<file path="config.mk">
export PLATFORM = ihp-sg13g2
export DESIGN_NAME = history_combiner
export DESIGN_NICKNAME = d
export VERILOG_FILES = /design/src/rtl/history_combiner.sv
export SDC_FILE = /design/constraint.sdc
export NUM_CORES = 1
export LEC_CHECK = 0
export BUFFER_PORTS_ARGS = -buffer_cell sg13g2_buf_2
export CAP_MARGIN = 20
export CORE_AREA = 18 18 81 84
export CTS_BUF_LIST = sg13g2_buf_8
export DETAILED_ROUTE_END_ITERATION = 6
export DIE_AREA = 0 0 99 102
export HOLD_SLACK_MARGIN = 0.08
export PLACE_DENSITY = 0.58
export SYNTH_ARGS = -nofsm -noshare
export SYNTH_HDL_FRONTEND = slang
export SYNTH_SLANG_ARGS = --single-unit
</file>
<file path="constraint.sdc">
create_clock -name CLK -period 1 [get_ports CLK]
set_input_delay 0.05 -clock CLK [delete_from_list [all_inputs] [get_ports CLK]]
set_output_delay 0.05 -clock CLK [all_outputs]
set_load 0.01 [all_outputs]
</file>
<file path="src/rtl/history_combiner.sv">
// Per-lane DEPTH-deep history with AND/OR reduction selected by a hysteretic mode FSM.
// Optional build macro HISTORY_FILL_GATE_EN forces y to 0 until the history is fully populated.
//
// state | meaning
// S_AND | y is the AND of the current sample and its history
// S_OR  | y is the OR of the current sample and its history
module history_combiner #(
    parameter int WIDTH = 4,
    parameter int DEPTH = 2,
    parameter int HYST  = 1
) (
    input  logic             CLK,
    input  logic             reset,
    input  logic             en,
    input  logic [WIDTH-1:0] a,
    input  logic             b,
    output logic [WIDTH-1:0] y,
    output logic             valid,
    output logic             mode,
    output logic             i_am_in_S0,
    output logic             i_am_in_S1
);

    localparam int HCW = $clog2(HYST + 1);
    localparam int FCW = $clog2(DEPTH + 1);
    localparam logic [HCW-1:0] HYST_C = HCW'(HYST);
    localparam logic [FCW-1:0] DEPTH_C = FCW'(DEPTH);

    typedef enum logic {
        S_AND = 1'b0,
        S_OR  = 1'b1
    } state_t;

    state_t                      state;
    state_t                      state_next;
    logic [HCW-1:0]              hyst_cnt;
    logic [HCW-1:0]              hyst_next;
    logic [DEPTH-1:0][WIDTH-1:0] hist;
    logic [FCW-1:0]              fill_cnt;
    logic [WIDTH-1:0]            red_and;
    logic [WIDTH-1:0]            red_or;
    logic [WIDTH-1:0]            y_next;
    logic                        fill_full;

    always_ff @(posedge CLK) begin
        if (reset) begin
            state    <= S_AND;
            hyst_cnt <= '0;
        end else begin
            state    <= state_next;
            hyst_cnt <= hyst_next;
        end
    end

    always_comb begin
        state_next = state;
        hyst_next  = hyst_cnt;
        case (state)
            S_AND, S_OR: begin
                if (b == state) begin
                    hyst_next = '0;
                end else if (hyst_cnt + HCW'(1) == HYST_C) begin
                    state_next = (state == S_AND) ? S_OR : S_AND;
                    hyst_next  = '0;
                end else begin
                    hyst_next = hyst_cnt + HCW'(1);
                end
            end
            default: begin
                state_next = S_AND;
                hyst_next  = '0;
            end
        endcase
    end

    always_comb begin
        mode       = (state == S_OR);
        i_am_in_S0 = (state == S_AND);
        i_am_in_S1 = (state == S_OR);
    end

    // Reduction uses the pre-shift history and the mode before this edge's transition.
    always_comb begin
        red_and = a;
        red_or  = a;
        for (int k = 0; k < DEPTH; k++) begin
            red_and &= hist[k];
            red_or  |= hist[k];
        end
        fill_full = (fill_cnt == DEPTH_C);
`ifdef HISTORY_FILL_GATE_EN
        y_next = fill_full ? ((state == S_OR) ? red_or : red_and) : '0;
`else
        y_next = (state == S_OR) ? red_or : red_and;
`endif
    end

    always_ff @(posedge CLK) begin
        if (reset) begin
            hist     <= '0;
            y        <= '0;
            valid    <= 1'b0;
            fill_cnt <= '0;
        end else if (en) begin
            hist[0] <= a;
            for (int k = 1; k < DEPTH; k++) begin
                hist[k] <= hist[k-1];
            end
            y     <= y_next;
            valid <= fill_full;
            if (!fill_full) begin
                fill_cnt <= fill_cnt + FCW'(1);
            end
        end
    end

endmodule

</file>
==> metrics.txt, run 1 <==
status finished, final reports clean; Core ar. 4010 sq um; peak supply drop 6180 uV; Root Buffer Master buf_8; Post-CTS Resized 0; Layout Nets 127; Synth Register Bits 16; Area contributors post-synth dfrbpq_1 54%, nand2_1 9.1%, a21oi_1 6.3%, buf_16 6.3%, a221oi_1 4.0%; minimum clock period 0.790 ns; CTS tree done; placed cell areas 1600 sq um; Clock Tree Buf Depth 2; DR pass1 iterations 4; Critical Path Sink Type register; Worst slew margin 94.6%; pwr dens 887 nW/um^2; Final Max Tran Viols 0; initial core utilization 36.0%; Period Utilization, post-route 79.0%; r2r endpoint y[1]; worst skew pair latency 0.14 ns; hold depth 3; grt total ovfl 0; H-tree levels 2; CTS buffer count 5; Worst Skew 0.00198 ns; slew at the pin closest to its max-slew limit 0.135 ns; R2R setup slack 0.21 ns; Leak 148 nW; area leader, netlist dfrbpq_1; Metal2 Wirelength 1.14 mm; Cell Area, Synth 1440 sq um; Reg clk slew, reported paths 0.02 ns; Hold Path Sink hist[0]; library cells used by synthesis 17; Seq/Total Area, Yosys 54.3%; Tapcells 0; CTS Sinks 16; DR WL Metal4 16 microns; DP Wirelength 1.66 mm; input/output buffers 15; crit path kind reg -> reg; vias 593; Die Y-Extent 102 microns; Combinational Power Share 6.4%; Routed WL 2.10 mm; WP data required 1.01 ns; sequential share of power 59.0%; Final setup viols 0; initial antenna violation count 0; min-delay src a[0]; Startpoint Class register; number of max-cap violations 0; reg2reg path depth 4; FP Rows 17; Metal3 Routed Length 942 microns; vias in the first global route 613; sw frac 15.2%; worst-path maximum fanout 7; Die ar. 10100 sq um; GRT Resource Usage Total 3.30%; GP Congestion 0.487; leading register cell type out of synthesis dfrbpq_1; Synth Instances 79; first-pass GRT wire length 3.59 mm; max-fanout violation count 0; internal cell power 0.00132 W; setup_tns 0 ns; IO Count 16; P_sw 0.000237 W; ant diodes 0; Die Wd 99 microns; Max Clk Rate 1270 MHz; postcts setup bufs 0; largest net degree at the start of global routing 8; Clock power frac 34.5%; initial DRC count 31; CP Data Arrival Time 0.80 ns; syn_area_per_cell 18.3 sq um; share of layout cells above drive strength 1 18.8%; Residual DRC 0; DR WL/cell 17.9 microns; Yosys Warn Count 1; vias per inst 5.07; post-route ant nets 0; Final Cell Area 1750 sq um; final hold viol count 0; area added between synthesis and finish 21.6%; Synth top area share 54.3%; class of the worst hold path in -> reg; RSZ-0062 raised after global routing no; FF-to-FF Start i_am_in_S1
cell usage in the layout, fill, tap and decap left out:
master         instances
tiehi                 16
or2_1                  4
a21oi_1               10
buf_8                  5
a21o_1                 4
nor3_1                 4
nand2_1               18
nand3b_1               1
inv_8                  1
buf_2                 16
nor2_1                 7
dfrbpq_1              16
inv_1                  1
nor2b_1                2
xor2_1                 1
buf_1                  5
a221oi_1               4
dlygate4sd3_1          2
what timing repair did:
action / 4_1_cts / 5_1_grt
hold buffers: 2 / 0
endpoints found under the setup margin: 0 / 0
endpoints found under the hold margin: 4 / 0
worst max path at each step:
stage,startpoint,endpoint,slack [ns],cells after the start
floorplan,i_am_in_S1,y[0],0.31,3
global placement,i_am_in_S1,y[2],0.24,4
detailed placement,i_am_in_S1,y[1],0.21,4
CTS,i_am_in_S1,y[1],0.20,4
global route,i_am_in_S1,y[2],0.16,4
finish,i_am_in_S1,y[1],0.21,4
layer usage:
layer	up-vias	share of wire, %	track usage (%)
Metal5	-	0	0
Metal1	339	-	-
Metal3	5	45	5.69
Metal4	0	0.76	0
Metal2	249	54	7.66
cells in the mapped netlist (2+ instances only):
cell type	count
buf_1	2
nand2_1	18
or2_1	4
a21o_1	4
dfrbpq_1	16
a21oi_1	10
a221oi_1	4
nor2_1	7
buf_16	2
nor2b_1	2
nor3_1	4
worst max-delay path: stages, from the launching register on:
cell and delay, ns:
dfrbpq_1 0.22, buf_2 0.12, a21o_1 0.11, a221oi_1 0.15, nor3_1 0.07
registers in the layout (all words and copies together), names as in the netlist:
register and flops:
i_am_in_S1 1, valid 1, fill_cnt 2, hist 8, y 4
power by group through the flow:
stage	clock, W	combinational, W	sequential, W
detailed placement	0	0.0000963	0.000926
CTS	0.000553	0.000101	0.000919
floorplan	0	0.0000752	0.000925
global route	0.000578	0.000114	0.000922
global placement	0	0.0000969	0.000925
finish	0.000538	0.000100	0.000919
layout make-up:
cell class / instances / area, sq um
fillers: 255 / 2260
flip-flops and latches: 16 / 784
multi-input cells: 55 / 499
repair buffers: 23 / 214
clock buffers: 5 / 118
tie cells: 16 / 116
inverters: 2 / 23.6
cells by family after synthesis:
family | share of synthesized area, %
AO/OA/AOI/OAI | 13.8
AND/OR/NAND/NOR | 19.7
other | 0.503
flip-flops | 54.3
buffers and inverters | 10.6
XOR/XNOR | 1.01
through the flow:
step	util (%)	cells	power (W)	setup WS [ns]	hold slack [ns]
final	43.8	117	0.00156	0.210	0.100
after global routing	43.8	117	0.00161	0.157	0.104
after CTS	43.8	117	0.00157	0.204	0.0909
after detailed placement	40.0	110	0.00102	0.211	0.203
after global placement	40.0	110	0.00102	0.244	0.202
after floorplan	-	94	0.00100	0.310	0.103
(Power assumes the default switching activity.)
==> inputs of run 2 (changes only) <==
Settings changed: ABC_AREA set to 1, PLACE_DENSITY 0.58 to 0.56.
Clock period 1 ns to 0.8 ns, I/O delays scaled along.
==> metrics.txt, run 2 <==
status finished, final reports clean (unchanged); setup_tns 0 ns (unchanged); Clock Tree Buf Depth 2 (unchanged); minimum clock period 0.735 ns; library cells used by synthesis 15 (was 17); Final Max Tran Viols 0 (unchanged); CTS Sinks 16 (unchanged); area leader, netlist dfrbpq_1 (unchanged); Top Registers hist x8, y x4, fill_cnt x2 (unchanged); Seq/Total Area, Yosys 55.9% (was 54.3%); H-tree levels 2 (unchanged); peak supply drop 5350 uV (was 6180 uV); initial DRC count 28 (was 31); CTS tree done (unchanged); Max Clk Rate 1360 MHz; first-pass GRT wire length 3.42 mm (was 3.59 mm); leading register cell type out of synthesis dfrbpq_1 (unchanged); hold depth 2 (was 3); Synth top area share 55.9% (was 54.3%); area added between synthesis and finish 23.9% (was 21.6%); reg2reg path depth 4 (unchanged); postcts setup bufs 0 (unchanged); Residual DRC 0 (unchanged); DR WL Metal4 2 microns (was 16 microns); Synth Register Bits 16 (unchanged); max-fanout violation count 0 (unchanged); CTS buffer count 5 (unchanged); CP Data Arrival Time 0.75 ns (was 0.80 ns); largest net degree at the start of global routing 9 (was 8); slew at the pin closest to its max-slew limit 0.140 ns (was 0.135 ns); initial antenna violation count 0 (unchanged); input/output buffers 15 (unchanged); Die Y-Extent 102 microns (unchanged); Metal3 Routed Length 938 microns (was 942 microns); WP data required 0.81 ns (was 1.01 ns); fillers 251 (was 255); Die Wd 99 microns (unchanged); R2R setup slack 0.20 ns (was 0.21 ns); GRT Resource Usage Total 3.35% (was 3.30%); Reg clk slew, reported paths 0.02 ns (about the same); final hold viol count 0 (unchanged); initial core utilization 35.0% (was 36.0%); Hold Path Sink y[2] (was hist[0]); FF-to-FF Start i_am_in_S1 (unchanged); CP Cell Sequence dlygate4sd3_1 -> buf_2 -> inv_4 -> buf_8 -> o21ai_1 -> a21oi_1 (was buf_2 -> a21o_1 -> a221oi_1 -> nor3_1); Worst Skew 0.00132 ns (was 0.00198 ns); worst-path maximum fanout 8 (was 7); Core ar. 4010 sq um (unchanged); DR WL/cell 17.2 microns (was 17.9 microns); Synth Instances 83 (was 79); WHS 0.112 ns (was 0.100 ns); crit path kind in -> reg (was reg -> reg); Routed WL 2.05 mm (was 2.10 mm); Period Utilization, post-route 91.8%; Tapcells 0 (unchanged); Leak 151 nW (was 148 nW); Root Buffer Master buf_8 (unchanged); vias 559 (was 593); Largest register FFs 8 (unchanged); grt total ovfl 0 (unchanged); ant diodes 0 (unchanged); GP Congestion 0.506 (was 0.487); syn_area_per_cell 16.9 sq um (was 18.3 sq um); min-delay src en (was a[0]); Area contributors post-synth dfrbpq_1 56%, a21oi_1 9.1%, o21ai_1 9.1%, nand2_1 6.2%, buf_8 3.4% (was dfrbpq_1 54%, nand2_1 9.1%, a21oi_1 6.3%, buf_16 6.3%, a221oi_1 4.0%); IO Count 16 (unchanged); Final setup viols 0 (unchanged); class of the worst hold path in -> reg (unchanged); FP Rows 17 (unchanged); vias in the first global route 607 (was 613); pwr dens 1130 nW/um^2 (was 887 nW/um^2); Critical Path Sink Type register (unchanged); post-route ant nets 0 (unchanged); share of layout cells above drive strength 1 21.0% (was 18.8%); Cell Area, Synth 1400 sq um (was 1440 sq um); vias per inst 4.70 (was 5.07); Post-synth top cells 16 x dfrbpq_1, 14 x a21oi_1, 14 x o21ai_1 (was 18 x nand2_1, 16 x dfrbpq_1, 10 x a21oi_1); number of max-cap violations 0 (unchanged); Layout Nets 129 (was 127); r2r endpoint y[1] (unchanged); CP peak stage delay 0.36 ns (was 0.22 ns); Worst slew margin 94.4% (was 94.6%); worst skew pair latency 0.14 ns (about the same); slowest CP cell dlygate4sd3_1 (was dfrbpq_1); Die ar. 10100 sq um (unchanged); Yosys Warn Count 1 (unchanged); count leader, synth dfrbpq_1 (was nand2_1); Metal2 Wirelength 1.11 mm (was 1.14 mm); RSZ-0062 raised after global routing no (unchanged); DR pass1 iterations 2 (was 4); commonest non-fill, non-tap cells in the layout 16 x dfrbpq_1, 16 x tiehi, 16 x buf_2, 14 x o21ai_1, 14 x a21oi_1 (was 18 x nand2_1, 16 x dfrbpq_1, 16 x tiehi, 16 x buf_2, 10 x a21oi_1); Startpoint Class input port (was register); DP Wirelength 1.59 mm (was 1.66 mm); most flop-heavy register hist (unchanged)
==> run 2: worst max-delay path by stage <==
| stage | depth (start not counted) | end | from | slack (ns) |
|---|---|---|---|---|
| finish | 6 | y[1] | reset | 0.07 |
| global route | 6 | hist[6] | reset | 0.005 |
| CTS | 6 | y[1] | reset | 0.01 |
| detailed placement | 4 | y[0] | i_am_in_S1 | 0.18 |
| global placement | 4 | y[2] | i_am_in_S1 | 0.20 |
| floorplan | 4 | y[0] | i_am_in_S1 | 0.24 |
==> run 2: final cells by class <==
cell class / instances / area, sq um / area share (%)
multi-input cells: 53 / 452 / 26.0
clock buffers: 5 / 118 / 6.78
repair buffers: 20 / 209 / 12.0
flip-flops and latches: 16 / 784 / 45.1
tie cells: 16 / 116 / 6.68
inverters: 9 / 59.9 / 3.44
==> run 2: metrics by stage <==
stage	utilization (%)	std cells	area (sq um)	setup WS (ns)	total power, W
2_1_floorplan	-	98	1510	0.239	0.00126
3_3_place_gp	39.2	112	1570	0.205	0.00129
3_5_place_dp	39.2	112	1570	0.183	0.00130
4_1_cts	43.0	119	1720	0.0125	0.00199
5_1_grt	43.3	119	1740	0.00536	0.00206
6_report	43.3	119	1740	0.0654	0.00197
==> run 2: layer usage <==
metal   global-route usage, %  share of wire (%)
Metal2                   7.43                 54
Metal3                   6.06                 46
Metal4                      0              0.098
Metal5                      0                  0
==> run 2: worst max-delay path: cells and delay by family <==
kind,cells,cell delay [ns]
buf+inv,4,0.58
compound gates,2,0.12
==> run 2: power breakdown <==
group          internal [W]  switching, W  total (W)
combinational     0.0000591     0.0000757   0.000135
clock              0.000458      0.000213   0.000671
sequential          0.00114     0.0000182    0.00116
total               0.00166      0.000307    0.00197
==> run 2: logic make-up after synthesis <==
group           after synthesis  synth area share (%)
compound gates               28                  18.1
buf+inv                      13                  11.4
flops                        16                  55.9
other cells                   1                 0.517
simple gates                 25                  14.1
==> run 2: what timing repair did <==
item / 4_1_cts / 5_1_grt
hold buffers: 2 / 0
resized for setup: 0 / 2
setup endpoints to repair: 0 / 8
endpoints found under the hold margin: 1 / 0
